**config.mk**
```make
export PLATFORM = asap7
export DESIGN_NAME = gen_sram8
export DESIGN_NICKNAME = d
export VERILOG_FILES = /design/src/rtl/gen_sram8_pkg.sv /design/src/rtl/gen_sram8.sv
export SDC_FILE = /design/constraint.sdc
export NUM_CORES = 1
export LEC_CHECK = 0
export CAP_MARGIN = 20
export CORE_MARGIN = 1.2
export CORE_UTILIZATION = 37
export CORNER = BC
export CTS_BUF_LIST = BUFx16f_ASAP7_75t_R
export CTS_CLUSTER_SIZE = 16
export DETAILED_ROUTE_END_ITERATION = 8
export DONT_BUFFER_PORTS = 1
export GPL_ROUTABILITY_DRIVEN = 0
export SYNTH_ARGS = -nofsm -noshare
export SYNTH_HDL_FRONTEND = slang
export SYNTH_SLANG_ARGS = --single-unit
export TNS_END_PERCENT = 100
```
**constraint.sdc**
```tcl
# times in ps, capacitances in fF
create_clock -name dev_clk -period 150 [get_ports dev_clk]
set_input_delay 7.5 -clock dev_clk [delete_from_list [all_inputs] [get_ports dev_clk]]
set_output_delay 7.5 -clock dev_clk [all_outputs]
set_load 1 [all_outputs]
```
**src/rtl/gen_sram8_pkg.sv**
```systemverilog
// Shared definitions for the asynchronous 8-bit SRAM cycle generator.
package gen_sram8_pkg;

  typedef enum logic [2:0] {
    ST_IDLE   = 3'd0,
    ST_SETUP  = 3'd1,
    ST_ACCESS = 3'd2,
    ST_HOLD   = 3'd3,
    ST_ACK    = 3'd4,
    ST_RECOV  = 3'd5
  } state_t;

  // Pick byte lane `lane` out of a 32-bit word.
  function automatic logic [7:0] lane_byte(input logic [31:0] word, input logic [1:0] lane);
    logic [7:0] b;
    case (lane)
      2'd0:    b = word[7:0];
      2'd1:    b = word[15:8];
      2'd2:    b = word[23:16];
      default: b = word[31:24];
    endcase
    return b;
  endfunction

endpackage

```
**src/rtl/gen_sram8.sv**
```systemverilog
// Converts a single-beat dev_* req/ack transfer into a timed SETUP/ACCESS/HOLD
// cycle on an external asynchronous 8-bit SRAM, followed by an ack pulse and a
// bus recovery gap. All outputs are registered.
module gen_sram8
  import gen_sram8_pkg::*;
#(
  parameter int p_aw     = 19,
  parameter int p_setup  = 1,
  parameter int p_access = 3,
  parameter int p_hold   = 1,
  parameter int p_turn   = 1
) (
  input  logic              dev_clk,
  input  logic              dev_rst_n,
  input  logic [31:0]       dev_addr,
  input  logic [31:0]       dev_wdata,
  input  logic [3:0]        dev_be,
  input  logic              dev_wr,
  input  logic              dev_req,
  output logic              dev_ack,
  output logic [31:0]       dev_rdata,
  output logic [p_aw-1:0]   sram_a,
  output logic [7:0]        sram_d_o,
  output logic              sram_d_oe,
  input  logic [7:0]        sram_d_i,
  output logic              sram_ce_n,
  output logic              sram_oe_n,
  output logic              sram_we_n
);

  if (p_setup < 0 || p_setup > 15) begin : g_bad_setup
    $error("gen_sram8: p_setup must be 0..15");
  end
  if (p_access < 1 || p_access > 15) begin : g_bad_access
    $error("gen_sram8: p_access must be 1..15");
  end
  if (p_hold < 0 || p_hold > 15) begin : g_bad_hold
    $error("gen_sram8: p_hold must be 0..15");
  end
  if (p_turn < 1 || p_turn > 15) begin : g_bad_turn
    $error("gen_sram8: p_turn must be 1..15");
  end

  localparam logic [3:0] LD_SETUP  = 4'(p_setup - 1);
  localparam logic [3:0] LD_ACCESS = 4'(p_access - 1);
  localparam logic [3:0] LD_HOLD   = 4'(p_hold - 1);
  localparam logic [3:0] LD_TURN   = 4'(p_turn - 1);

  state_t     state_q, state_d;
  logic [3:0] cnt_q, cnt_d;
  logic       wr_q, be_q;
  logic [7:0] rbyte_q;
  logic       take, wr_d, be_d, active;

  // Upper address bits alias onto the SRAM space by design.
  logic unused_addr_hi;
  assign unused_addr_hi = ^dev_addr[31:p_aw];

  // Next state and wait-counter reload; zero-length phases are skipped.
  always_comb begin
    state_d = state_q;
    cnt_d   = cnt_q;
    case (state_q)
      ST_IDLE: begin
        if (dev_req) begin
          if (p_setup != 0) begin
            state_d = ST_SETUP;
            cnt_d   = LD_SETUP;
          end else begin
            state_d = ST_ACCESS;
            cnt_d   = LD_ACCESS;
          end
        end
      end
      ST_SETUP: begin
        if (cnt_q == '0) begin
          state_d = ST_ACCESS;
          cnt_d   = LD_ACCESS;
        end else begin
          cnt_d = cnt_q - 4'd1;
        end
      end
      ST_ACCESS: begin
        if (cnt_q == '0) begin
          if (p_hold != 0) begin
            state_d = ST_HOLD;
            cnt_d   = LD_HOLD;
          end else begin
            state_d = ST_ACK;
            cnt_d   = '0;
          end
        end else begin
          cnt_d = cnt_q - 4'd1;
        end
      end
      ST_HOLD: begin
        if (cnt_q == '0) begin
          state_d = ST_ACK;
          cnt_d   = '0;
        end else begin
          cnt_d = cnt_q - 4'd1;
        end
      end
      ST_ACK: begin
        state_d = ST_RECOV;
        cnt_d   = LD_TURN;
      end
      ST_RECOV: begin
        if (cnt_q == '0) begin
          state_d = ST_IDLE;
          cnt_d   = '0;
        end else begin
          cnt_d = cnt_q - 4'd1;
        end
      end
      default: begin
        state_d = ST_IDLE;
        cnt_d   = '0;
      end
    endcase
  end

  // Command attributes as they will be seen in the next state, so outputs can be registered.
  always_comb begin
    take   = (state_q == ST_IDLE) && dev_req;
    wr_d   = take ? dev_wr : wr_q;
    be_d   = take ? dev_be[dev_addr[1:0]] : be_q;
    active = (state_d == ST_SETUP) || (state_d == ST_ACCESS) || (state_d == ST_HOLD);
  end

  // FSM state and wait counter.
  always_ff @(posedge dev_clk or negedge dev_rst_n) begin
    if (!dev_rst_n) begin
      state_q <= ST_IDLE;
      cnt_q   <= '0;
    end else begin
      state_q <= state_d;
      cnt_q   <= cnt_d;
    end
  end

  // Command capture, registered pad strobes, read byte capture and ack.
  always_ff @(posedge dev_clk or negedge dev_rst_n) begin
    if (!dev_rst_n) begin
      sram_a    <= '0;
      sram_d_o  <= '0;
      wr_q      <= 1'b0;
      be_q      <= 1'b0;
      rbyte_q   <= '0;
      sram_ce_n <= 1'b1;
      sram_oe_n <= 1'b1;
      sram_we_n <= 1'b1;
      sram_d_oe <= 1'b0;
      dev_ack   <= 1'b0;
      dev_rdata <= '0;
    end else begin
      if (take) begin
        sram_a   <= dev_addr[p_aw-1:0];
        sram_d_o <= lane_byte(dev_wdata, dev_addr[1:0]);
        wr_q     <= dev_wr;
        be_q     <= dev_be[dev_addr[1:0]];
      end
      sram_ce_n <= !active;
      sram_oe_n <= !(active && !wr_d);
      sram_d_oe <= active && wr_d;
      sram_we_n <= !((state_d == ST_ACCESS) && wr_d && be_d);
      dev_ack   <= (state_d == ST_ACK);
      if ((state_q == ST_ACCESS) && (cnt_q == '0) && !wr_q) begin
        rbyte_q <= sram_d_i;
      end
      // With no HOLD phase the capture edge is also the ACK entry edge, so take the pad directly.
      if ((state_d == ST_ACK) && !wr_q) begin
        dev_rdata <= {4{(state_q == ST_ACCESS) ? sram_d_i : rbyte_q}};
      end
    end
  end

endmodule
```
# Yosys cells after proc, flatten, opt, wreduce, memory -nomap -nowiden

Cells that the tools add are included.

Register bits: 81
Logic and storage cells: 62
Input bits: 80
Output and inout bits: 64

Add/subtract/negate cells: 1
Magnitude comparators: 1
Reduce and logical (&&, ||, !) cells: 19
Muxes and demuxes: 16
Eq/ne operators: 12

Operators with widths:

| operator                                                               | count |
|---|---|
| 8-bit one-hot mux with 3 select lines                                  | 1 |
| 3-bit one-hot mux with 6 select lines                                  | 1 |
| 3-bit two-way mux                                                      | 5 |
| 3-bit by 2-bit equality test with 1-bit output (second input constant) | 4 |
| 4-bit two-way mux                                                      | 3 |
| 4-bit one-hot mux with 3 select lines                                  | 1 |
| 3-bit equality test (second input constant)                            | 3 |
| 1-bit logical AND                                                      | 8 |
| 8-bit two-way mux                                                      | 1 |
| 3-bit by 1-bit equality test with 1-bit output (second input constant) | 2 |
| 1-bit logical NOT                                                      | 5 |
| 4-bit logical NOT                                                      | 1 |
| 4-bit by 1-bit subtractor with 4-bit output (second input constant)    | 1 |
| 3-bit logical NOT                                                      | 1 |
| 2-bit by 3-bit < comparator with 1-bit output (second input constant)  | 1 |
| 1-bit two-way mux                                                      | 3 |
| 3-bit OR reduction                                                     | 1 |
| 1-bit binary-select mux with 2-bit select                              | 1 |
| 2-bit by 1-bit equality test with 1-bit output (second input constant) | 1 |
| 2-bit equality test (second input constant)                            | 1 |
| 2-bit logical NOT                                                      | 1 |
| 1-bit logical OR                                                       | 2 |
| 2-bit != test (second input constant)                                  | 1 |

# Depth between registers and ports, before layout

Gate-level depths: netlist of run 1.

Depth in word-level cells: 8
Gate-level depth with buffers: 8
Gate-level depth less buffers: 5

# Worst setup path after synthesis of run 1

Ideal clock, no wire load.

Path kind: register -> register
Start: reg cnt_q[0]
End: reg sram_we_n
Library setup time: 6.0 ps
Required time: 144.0 ps
Data arrival time: 167.8 ps
Buffers on the path: 2
Setup slack: -23.8 ps
Period minus slack after synthesis: 173.8 ps
Cell stages (with the launch flop): 7
Cells stage by stage: DFFASRHQNx1 AND4x2 BUFx6f NAND2x2 OA211x2 BUFx6f OR4x1

Cells in the longest elaborated chain, start to end: 7
Elaborated cells on any way between the ends: 10
Classes of those cells: 1 x eq/ne; 5 x mux; 4 x reduce/logical

Ends and longest elaborated chain:

| element                                          | RTL line         | RTL |
|---|---|---|
| start: declaration                               | gen_sram8.sv:50  | `logic [3:0] cnt_q, cnt_d;` |
| start signal: assignment                         | gen_sram8.sv:138 | `cnt_q <= cnt_d;` |
| 4-bit logical NOT *                              | n/a              |  |
| 3-bit two-way mux (on tied branches)             | n/a              |  |
| 3-bit one-hot mux with 6 select lines *          | gen_sram8.sv:63  | `case (state_q)` |
| named net state_d[0]                             | gen_sram8.sv:49  | `state_t state_q, state_d;` |
| 3-bit by 2-bit equality test with 1-bit output * | gen_sram8.sv:166 | `sram_we_n <= !((state_d == ST_ACCESS) && wr_d && be_d);` |
| 1-bit logical AND * (2 in series)                | gen_sram8.sv:166 |  |
| 1-bit logical NOT *                              | gen_sram8.sv:166 |  |
| end signal: assignment                           | gen_sram8.sv:166 |  |
| end: declaration                                 | gen_sram8.sv:28  | `output logic sram_we_n` |

Mark *: on every way through the listed nets, which the timed path passes. The rest lies on a longest branch.
A chain may end at the register's enable or synchronous reset.

# Final worst setup path of run 1

Start: reg state_q[1]
End: reg rbyte_q[2]

Cells in the longest elaborated chain, start to end: 3

Ends and longest elaborated chain:

| element                                        | RTL line         | RTL |
|---|---|---|
| start: declaration                             | gen_sram8.sv:49  |  |
| start signal: assignment                       | gen_sram8.sv:137 | `state_q <= state_d;` |
| 3-bit by 2-bit equality test with 1-bit output | gen_sram8.sv:168 | `if ((state_q == ST_ACCESS) && (cnt_q == '0) && !wr_q) begin` |
| 1-bit logical AND (2 in series)                | gen_sram8.sv:168 |  |
| end signal: assignment                         | gen_sram8.sv:169 | `rbyte_q <= sram_d_i;` |
| end: declaration                               | gen_sram8.sv:52  | `logic [7:0] rbyte_q;` |

No other way between the ends.

==> impl_metrics.py, run 1 <==
metrics = {
    "critical_path": {
        "r2r_slack_ps": -12,
        "cp.arrival_ps": 183,
        "crit_slowest_cell": "DFFASRHQNx1",
        "cp.required_ps": 172,
        "endpoint_kind": "flip-flop",
        "reg2reg_to": "rbyte_q[2]",
        "worstRegToRegCells": 6,
        "critPathBufInv": 3,
        "timing.rr.start": "state_q[1]",
        "cpPeakStageDelay_ps": 41,
        "crit_family": "buffers and inverters",
        "cp-start-kind": "flip-flop",
        "path_class": "flip-flop to flip-flop",
        "crit_fanout": 8,
        "crit_chain": "BUFx3 -> INVx2 -> AND2x4 -> AND4x1 -> BUFx3 -> AO21x1",
        "crit_top_cell": "BUFx3",
    },
    "synthesis": {
        "synthAdderAreaFrac": 0,
        "syn_area_um2": 43.6,
        "ys_types": 26,
        "avgSynthCellArea_um2": 0.135,
        "yosysWarnings": 1,
        "synth-simple-area-share": 0.180,
        "syn_inst": 323,
        "ys_ff_latch": 57,
        "synth_xor_xnor_area_share": 0.00368,
        "synth_comb_area_leader": "compound AO/OA/AOI/OAI gates",
        "synth_compound_area_frac": 0.189,
        "synth-seq-area-share": 0.495,
    },
    "sta": {
        "worst_slack_ps": -11.5,
        "slew_headroom": 0.399,
        "worst_pin_slew_ps": 192,
        "skew_ps": 2.53,
        "report.final.hold_viol_count": 0,
        "slew_violations": 0,
        "min_period_ps": 162,
        "grt_setup_unrepaired": "true",
        "finalCritPeriodShare": 1.08,
        "setup_viol": 52,
        "fmax_ghz": 6.19,
    },
    "clock_tree": {
        "h-tree-depth": 3,
        "clock_path_buffers": 2,
        "clkSinkCount": 57,
        "clk_pin_slew_ps": 7,
        "cts_tree": "done",
        "cts-buffers-inserted": 9,
        "clkLatencyLatePin_ps": 37,
        "cts-root-buf": "BUFx16f",
    },
    "power_and_ir_drop": {
        "p_leak_uw": 0.0308,
        "finalPower_uw": 3420,
        "power_density_mw_per_mm2": 59400,
        "ir_drop_uv": 29000,
    },
    "cells_and_area": {
        "final_common_cell": "BUFx2",
        "design_area_um2": 57.6,
        "n_antenna_cell": 0,
        "final_util": 0.507,
        "area_delta_synth_final_pct": 32.1,
        "nets": 525,
        "drive_above_1_share": 0.427,
        "layout_common_cells": "65 x BUFx2, 57 x DFFASRHQNx1, 57 x TIEHIx1, 52 x AO21x1, 49 x INVx1",
    },
    "floorplanning": {
        "io_pins": 144,
        "placementRows": 39,
        "dieArea_um2": 176,
        "die_width_um": 13.3,
        "coreArea_um2": 114,
        "start_util": 0.384,
        "fp.dieH_um": 13.3,
    },
    "grt": {
        "grt_usage": 0.0647,
        "grt_max_degree": 58,
        "grt_pass1_vias": 3043,
        "grt_pass1_wl_um": 1480,
        "grt_overflow": 0,
    },
    "detailed_routing": {
        "drtAntennaViolNets": 0,
        "first_pass_iters": 2,
        "drc_errors": 0,
        "wl_um": 904,
        "drtIter0Drc": 71,
        "dr_total_vias": 3117,
        "post_drt_wl_per_cell_um": 1.71,
        "vias_per_cell": 5.90,
    },
    "min_path": {
        "holdCritPathClass": "primary input to flip-flop",
        "min_from": "dev_wdata[8]",
        "hold_path_end": "sram_d_o[0]",
        "min_path_cells": 3,
    },
    "place": {
        "post-dp-hpwl_um": 656,
        "io_buffers": 0,
        "place_area_um2": 48.3,
    },
    "run_status": {
        "outcome": "complete, but fails checks",
        "failed_checks": "setup timing",
    },
    "job": {
        "max_cap_viol_count": 0,
    },
}
worst max path at each step:
stage                     from          to  slack (ps)  cells after the start
floorplan             cnt_q[0]   sram_we_n         -23                      6
detailed placement  state_q[1]  rbyte_q[7]         -10                      7
global route        state_q[1]  rbyte_q[3]         -17                      7
finish              state_q[1]  rbyte_q[2]         -12                      6
CTS                 state_q[1]  rbyte_q[3]         -11                      7
global placement    state_q[0]   sram_we_n         -10                      6
kinds of logic (layout without fill, tap and decap cells):
family / count (synthesis) / count (layout)
buffers and inverters: 95 / 166
AND/OR/NAND/NOR: 85 / 85
AO/OA/AOI/OAI: 84 / 84
flip-flops: 57 / 57
other: 1 / 57
XOR/XNOR: 1 / 1
layer usage:
| metal | part of all wire | vias up | global-route usage | wire, um |
|---|---|---|---|---|
| M1 | - | 1198 | - | - |
| M2 | 0.39 | 1647 | 0.136 | 354 |
| M3 | 0.43 | 211 | 0.115 | 391 |
| M4 | 0.12 | 61 | 0.0437 | 109 |
| M5 | 0.054 | 0 | 0.0264 | 49 |
| M6 | 0 | 0 | 0 | 0 |
| M7 | 0 | - | 0 | 0 |
synthesized netlist by cell type:
cell type | count | area [um^2]
OR4x1 | 1 | 0.102
INVx1 | 52 | 2.27
INVx3 | 1 | 0.0729
BUFx6f | 3 | 0.437
OA211x2 | 12 | 1.40
AND2x2 | 39 | 3.41
OR2x2 | 9 | 0.787
DFFASRHQNx1 | 57 | 21.6
XNOR2x2 | 1 | 0.160
AOI21x1 | 9 | 1.05
AND2x4 | 1 | 0.146
NAND2x1 | 7 | 0.612
AO21x1 | 52 | 4.55
BUFx3 | 5 | 0.437
AND4x1 | 1 | 0.102
NAND2x2 | 1 | 0.146
AND5x1 | 8 | 0.933
OA21x2 | 7 | 0.714
TIEHIx1 | 1 | 0.0437
OR3x1 | 4 | 0.350
BUFx2 | 34 | 2.48
AND3x1 | 1 | 0.0875
AND4x2 | 2 | 0.233
OAI22x1 | 2 | 0.292
NOR2x1 | 11 | 0.962
OAI21x1 | 2 | 0.233
flip-flops by register name, indices dropped and copies added, names as in the netlist, 3 cells and up:
signal / flops
cnt_q: 4
dev_rdata: 8
rbyte_q: 8
sram_a: 19
sram_d_o: 8
state_q: 3
through the flow:
stage,TNS (ps),hold WS [ps],setup slack (ps),cells
after floorplan,-471,-18.3,-22.7,379
after CTS,-181,3.87,-10.7,528
after detailed placement,-204,-6.72,-9.73,443
after global routing,-563,3.86,-17.2,528
final,-301,4.84,-11.5,528
after global placement,-169,-5.98,-9.99,443
repair_timing:
action / CTS / global route
endpoints found under the setup margin: 47 / 55
cloned: 1 / 0
hold buffers: 65 / 0
hold endpoints to repair: 89 / 0
pin swaps: 20 / 19
resized for setup: 10 / 8
setup buffers: 3 / 0
worst register-to-register path: cells and delay by family (launching register included):
kind | cells | stage delay, ps
buf+inv | 3 | 47
simple gates | 2 | 43
flops | 1 | 41
compound gates | 1 | 17
layout make-up:
cell class | instances | area (um^2)
fill | 585 | 56.1
tap | 78 | 2.27
tie | 57 | 2.49
inverter | 53 | 2.43
clock buffer | 9 | 2.89
clock inverter | 7 | 0.467
sequential | 57 | 21.6
multi-input combinational | 170 | 17.2
timing repair buffer | 97 | 8.24
power by group:
| part | internal [uW] | leakage [uW] | switching (uW) |
|---|---|---|---|
| sequential | 940 | 0.00649 | 122 |
| clock | 561 | 0.00323 | 285 |
| combinational | 758 | 0.0211 | 753 |
| total | 2260 | 0.0308 | 1160 |
(Power assumes the default switching activity.)
==> run 2: changes to the inputs <==
--- a/config.mk
+++ b/config.mk
@@ -14,6 +14,7 @@
 export DETAILED_ROUTE_END_ITERATION = 8
 export DONT_BUFFER_PORTS = 1
 export GPL_ROUTABILITY_DRIVEN = 0
+export SETUP_SLACK_MARGIN = 5.0
 export SYNTH_ARGS = -nofsm -noshare
 export SYNTH_HDL_FRONTEND = slang
 export SYNTH_SLANG_ARGS = --single-unit
==> impl_metrics.py, run 2 (synthesis results as in run 1) <==
metrics = {
    "power_and_ir_drop": {
        "finalPower_uw": 3490,
        "ir_drop_uv": 25800,
        "power_density_mw_per_mm2": 58900,
        "p_leak_uw": 0.0323,
    },
    "cells_and_area": {
        "nets": 530,
        "final_common_cell": "BUFx2",
        "stdcell_count": 532,
        "drive_above_1_share": 0.441,
        "design_area_um2": 59.3,
        "fill_cells": 594,
        "multi_input_area_um2": 18.6,
        "layout_common_cells": "65 x BUFx2, 57 x DFFASRHQNx1, 57 x TIEHIx1, 52 x AO21x1, 51 x INVx1",
        "area_delta_synth_final_pct": 36.0,
        "largest_reg_flops": 19,
        "final-seq-area_um2": 21.6,
        "top_register": "sram_a",
        "n_antenna_cell": 0,
    },
    "critical_path": {
        "cp-start-kind": "flip-flop",
        "timing.critical_path.from": "state_q[1]",
        "crit_end": "rbyte_q[2]",
        "crit_chain": "BUFx6f -> INVx3 -> AND2x4 -> AND4x1 -> BUFx3 -> NOR2x1 -> AO21x1",
        "endpoint_kind": "flip-flop",
        "cp.required_ps": 180,
        "worstRegToRegCells": 7,
        "crit_slowest_cell": "DFFASRHQNx1",
        "path_class": "flip-flop to flip-flop",
        "reg2reg_to": "rbyte_q[2]",
        "timing.rr.start": "state_q[1]",
        "cp.arrival_ps": 193,
        "crit_fanout": 8,
        "r2r_slack_ps": -13,
        "cpPeakStageDelay_ps": 44,
    },
    "grt": {
        "grt_pass1_vias": 3083,
        "grt_max_degree": 58,
        "grt_overflow": 0,
        "grt_pass1_wl_um": 1480,
        "grt_usage": 0.0646,
    },
    "job": {
        "max_cap_viol_count": 0,
    },
    "detailed_routing": {
        "post_drt_wl_per_cell_um": 1.72,
        "wl_um": 913,
        "drc_errors": 0,
        "dr_total_vias": 3146,
        "drtIter0Drc": 19,
        "vias_per_cell": 5.91,
        "drtAntennaViolNets": 0,
        "first_pass_iters": 3,
    },
    "run_status": {
        "outcome": "complete, but fails checks",
        "failed_checks": "setup timing",
    },
    "place": {
        "post-dp-hpwl_um": 663,
        "io_buffers": 0,
        "placed_cells": 442,
        "place_area_um2": 48.9,
    },
    "clock_tree": {
        "cts-root-buf": "BUFx16f",
        "h-tree-depth": 3,
        "clock_path_buffers": 2,
        "cts_tree": "done",
        "clk_pin_slew_ps": 7,
        "clkLatencyLatePin_ps": 35,
        "cts-buffers-inserted": 9,
        "clkSinkCount": 57,
    },
    "floorplanning": {
        "placementRows": 39,
        "io_pins": 144,
        "die_width_um": 13.3,
        "dieArea_um2": 176,
        "coreArea_um2": 114,
        "start_util": 0.384,
        "fp.dieH_um": 13.3,
    },
    "sta": {
        "grt_setup_unrepaired": "true",
        "slew_headroom": 0.380,
        "worst_slack_ps": -12.8,
        "report.final.hold_viol_count": 0,
        "slew_violations": 0,
        "finalCritPeriodShare": 1.09,
        "min_period_ps": 163,
        "worst_pin_slew_ps": 199,
        "setup_viol": 37,
        "setup_tns_ps": -230,
        "skew_ps": 1.95,
        "fmax_ghz": 6.14,
    },
    "min_path": {
        "holdCritPathClass": "primary input to flip-flop",
    },
}
==> run 2: changes by cell type in the layout (fill, tap and decap cells not counted) <==
cell    previous run  this run
BUFx3             21        26
BUFx4f             2         1
INVx2              5         4
NOR2x1             9         8
AND2x4            14        22
INVx1             49        51
NOR2x2             2         3
AND5x2             0         5
INVx4              2         0
AND2x2            26        18
BUFx6f             8         9
AND5x1             8         3
==> run 2: through the flow <==
step	utilization	setup WS, ps	hold WS [ps]
4_1_cts	0.512	-11.6	2.73
6_report	0.522	-12.8	4.41
3_5_place_dp	0.430	-11.8	-7.98
2_1_floorplan	-	-22.7	-18.3
5_1_grt	0.522	-18.1	4.05
3_3_place_gp	0.430	-8.83	-6.24
==> run 2: how the worst min path moves through the flow <==
stage,cells past startpoint,end,slack (ps),from
after floorplan,0,sram_ce_n,-18,dev_rst_n
after global placement,0,cnt_q[2],-6,dev_rst_n
after detailed placement,0,cnt_q[2],-8,dev_rst_n
after CTS,4,cnt_q[0],3,dev_req
after global routing,3,sram_d_o[4],4,dev_wdata[20]
final,4,cnt_q[0],4,dev_req
==> run 2: layout make-up <==
type / count / area share
multi-input cells: 170 / 0.314
tie cells: 57 / 0.0420
flip-flops and latches: 57 / 0.364
well taps: 78 / 0.0383
clock inverters: 6 / 0.00565
clock buffers: 9 / 0.0487
repair buffers: 102 / 0.147
inverters: 53 / 0.0408
==> run 2: critical path, delay by kind of cell, from the launching register on <==
kind / cells / cell delay [ps]
AO/OA/AOI/OAI: 1 / 16
buffers and inverters: 3 / 44
flip-flops: 1 / 44
AND/OR/NAND/NOR: 3 / 51
==> run 2: power by group <==
group / switching [uW] / total [uW] / leakage, uW / internal, uW
clock network: 269 / 824 / 0.00311 / 554
registers: 134 / 1070 / 0.00649 / 940
logic: 786 / 1600 / 0.0227 / 809
total: 1190 / 3490 / 0.0323 / 2300
==> run 2: timing repair <==
item                                    4_1_cts  5_1_grt
setup buffers                                 6        5
resized for setup                            16       10
gates cloned                                  2        0
pin swaps                                    24        9
hold buffers                                 65        0
endpoints found under the setup margin       51       56
endpoints found under the hold margin        88        0
==> run 2: routing by layer <==
layer / GRT usage / up-vias / routed length (um) / share of wire
M7: 0 / - / 0 / 0
M5: 0.0323 / 0 / 55 / 0.060
M6: 0 / 0 / 0 / 0
M4: 0.0379 / 61 / 120 / 0.13
M2: 0.132 / 1657 / 335 / 0.37
M3: 0.118 / 221 / 402 / 0.44
M1: - / 1207 / - / -
==> run 3: changes to the inputs <==
--- a/config.mk
+++ b/config.mk
@@ -5,11 +5,12 @@
 export SDC_FILE = /design/constraint.sdc
 export NUM_CORES = 1
 export LEC_CHECK = 0
+export ABC_AREA = 1
 export CAP_MARGIN = 20
 export CORE_MARGIN = 1.2
 export CORE_UTILIZATION = 37
 export CORNER = BC
-export CTS_BUF_LIST = BUFx16f_ASAP7_75t_R
+export CTS_BUF_LIST = BUFx2_ASAP7_75t_R BUFx4_ASAP7_75t_R BUFx8_ASAP7_75t_R
 export CTS_CLUSTER_SIZE = 16
 export DETAILED_ROUTE_END_ITERATION = 8
 export DONT_BUFFER_PORTS = 1
==> impl_metrics.py, run 3 <==
metrics = {
    "synthesis": {
        "synth_top_area_share": 0.465,
        "synth_area_leaders": "DFFASRHQNx1 47%, AO21x1 7.0%, NAND2x1 6.0%",
        "synth_top_area_cell": "DFFASRHQNx1",
        "synth-seq-area-share": 0.465,
        "ys.flop_type": "DFFASRHQNx1",
        "synthTopCellsByCount": "57 x DFFASRHQNx1, 57 x INVx1, 37 x AO21x1",
        "async_reset_ff_frac": 1.00,
        "syn_inst": 338,
        "syn_area_um2": 46.5,
        "yosysWarnings": 1,
        "ys_types": 26,
        "ys_ff_latch": 57,
        "avgSynthCellArea_um2": 0.137,
    },
    "clock_tree": {
        "clkLatencyLatePin_ps": 45,
        "clkSinkCount": 57,
        "clock_path_buffers": 2,
        "cts_tree": "done",
        "cts-root-buf": "BUFx4",
        "cts-buffers-inserted": 9,
        "clk_pin_slew_ps": 14,
        "h-tree-depth": 3,
    },
    "power_and_ir_drop": {
        "finalPower_uw": 3480,
        "power_density_mw_per_mm2": 52000,
        "p_leak_uw": 0.0354,
        "ir_drop_uv": 18900,
    },
    "floorplanning": {
        "placementRows": 40,
        "start_util": 0.387,
        "coreArea_um2": 120,
        "die_width_um": 13.6,
        "dieArea_um2": 185,
        "io_pins": 144,
        "fp.dieH_um": 13.6,
    },
    "sta": {
        "slew_headroom": 0.348,
        "report.final.hold_viol_count": 8,
        "setup_tns_ps": -701,
        "worst_pin_slew_ps": 209,
        "setup_viol": 54,
        "slew_violations": 0,
        "finalCritPeriodShare": 1.17,
        "worst_slack_ps": -24.8,
        "skew_ps": 2.49,
        "min_period_ps": 175,
        "fin_hold_ws_ps": -3.40,
        "fmax_ghz": 5.72,
        "grt_setup_unrepaired": "true",
    },
    "detailed_routing": {
        "m3_length_um": 512,
        "vias_per_cell": 5.82,
        "first_pass_iters": 3,
        "drtIter0Drc": 63,
        "post_drt_wl_per_cell_um": 1.72,
        "dr_total_vias": 3782,
        "dr_wl_m4_um": 97,
        "drc_errors": 0,
        "wl_um": 1120,
        "routedLengthm2_um": 395,
        "drtAntennaViolNets": 0,
    },
    "cells_and_area": {
        "drive_above_1_share": 0.453,
        "top_register": "sram_a",
        "design_area_um2": 66.9,
        "area_delta_synth_final_pct": 44.0,
        "nets": 646,
        "n_antenna_cell": 0,
        "layout_common_cells": "153 x BUFx2, 57 x DFFASRHQNx1, 57 x TIEHIx1, 54 x INVx1, 36 x AO21x1",
        "final_common_cell": "BUFx2",
        "largest_reg_flops": 19,
    },
    "place": {
        "preCtsSetupSlack_ps": -29.3,
        "post-dp-hpwl_um": 694,
        "io_buffers": 0,
        "place_area_um2": 51.1,
    },
    "critical_path": {
        "cp.required_ps": 181,
        "cp.arrival_ps": 206,
        "crit_fanout": 8,
        "cp-start-kind": "flip-flop",
        "endpoint_kind": "flip-flop",
        "path_class": "flip-flop to flip-flop",
    },
    "job": {
        "max_cap_viol_count": 0,
    },
    "run_status": {
        "failed_checks": "hold timing, setup timing",
        "outcome": "complete, but fails checks",
    },
    "grt": {
        "grt_max_degree": 58,
        "grt_pass1_vias": 3441,
        "grt_pass1_wl_um": 1630,
        "grt_overflow": 0,
        "grt_usage": 0.0698,
    },
    "min_path": {
        "holdCritPathClass": "primary input to asynchronous set/reset pin",
    },
}
## run 3: through the flow
stage                     hold WS, ps   util  std cells
after floorplan                 -18.3      -        394
after global placement          -2.59  0.425        467
after detailed placement        -3.73  0.425        467
after CTS                       -17.5  0.515        592
after global routing            0.199  0.557        650
final                           -3.40  0.557        650
## run 3: area by class of cell
type                    count  area [um^2]
fillers                   604         53.2
multi-input cells         186         19.7
clock buffers              13         1.62
inverters                  59         2.80
repair buffers            196         16.2
clock inverters             2        0.131
well taps                  80         2.33
tie cells                  57         2.49
flip-flops and latches     57         21.6
## run 3: cell families (layout without fill, tap and decap cells)
logic type / Yosys count / in the layout / synth area share
buf+inv: 95 / 270 / 0.124
compound gates: 92 / 92 / 0.215
simple gates: 92 / 93 / 0.191
flops: 57 / 57 / 0.465
other cells: 1 / 57 / 0.000942
xor+xnor: 1 / 1 / 0.00345
## run 3: metal layers
layer  vias to the layer above  part of all wire  global-route usage
M6                           0                 0                   0
M7                           -                 0                   0
M5                           0              0.10              0.0416
M2                        1990              0.35               0.147
M3                         243              0.46               0.130
M4                          97             0.087              0.0284
M1                        1452                 -                   -
## run 3: critical path, stage by stage, from the launching register on
cell	delay, ps
DFFASRHQNx1	47
BUFx3	22
INVx8	6
NOR2x2	9
NAND2x2	10
NOR2x2	16
NAND2x2	18
NAND2x1	13
OA21x2	17
## run 3: path summary, 6_finish.rpt
| check | from | depth (start not counted) | slack (ps) | end |
|---|---|---|---|---|
| worst max-delay path | state_q[2] | 8 | -25 | rbyte_q[2] |
| worst min-delay path | dev_rst_n | 1 | -3 | cnt_q[1] |
| worst max register to register | state_q[2] | 8 | -25 | rbyte_q[2] |
| worst min register to register | sram_d_o[7] | 1 | 39 | sram_d_o[7] |
| max in group asynchronous | dev_rst_n | 1 | 89 | sram_ce_n |
| min in group dev_clk | dev_be[3] | 6 | 0.2 | sram_we_n |
## run 3: repair_timing
| item | 4_1_cts | 5_1_grt |
|---|---|---|
| gates cloned | 4 | 2 |
| endpoints found under the setup margin | 56 | 56 |
| endpoints found under the hold margin | 111 | 23 |
| pin swaps | 9 | 19 |
| setup buffers | 5 | 7 |
| resized for setup | 25 | 17 |
| hold buffers | 101 | 51 |
## run 3: where the power goes
| part | switching [uW] | total, uW | internal, uW |
|---|---|---|---|
| combinational | 1000 | 1900 | 899 |
| sequential | 136 | 1100 | 967 |
| clock | 208 | 475 | 267 |
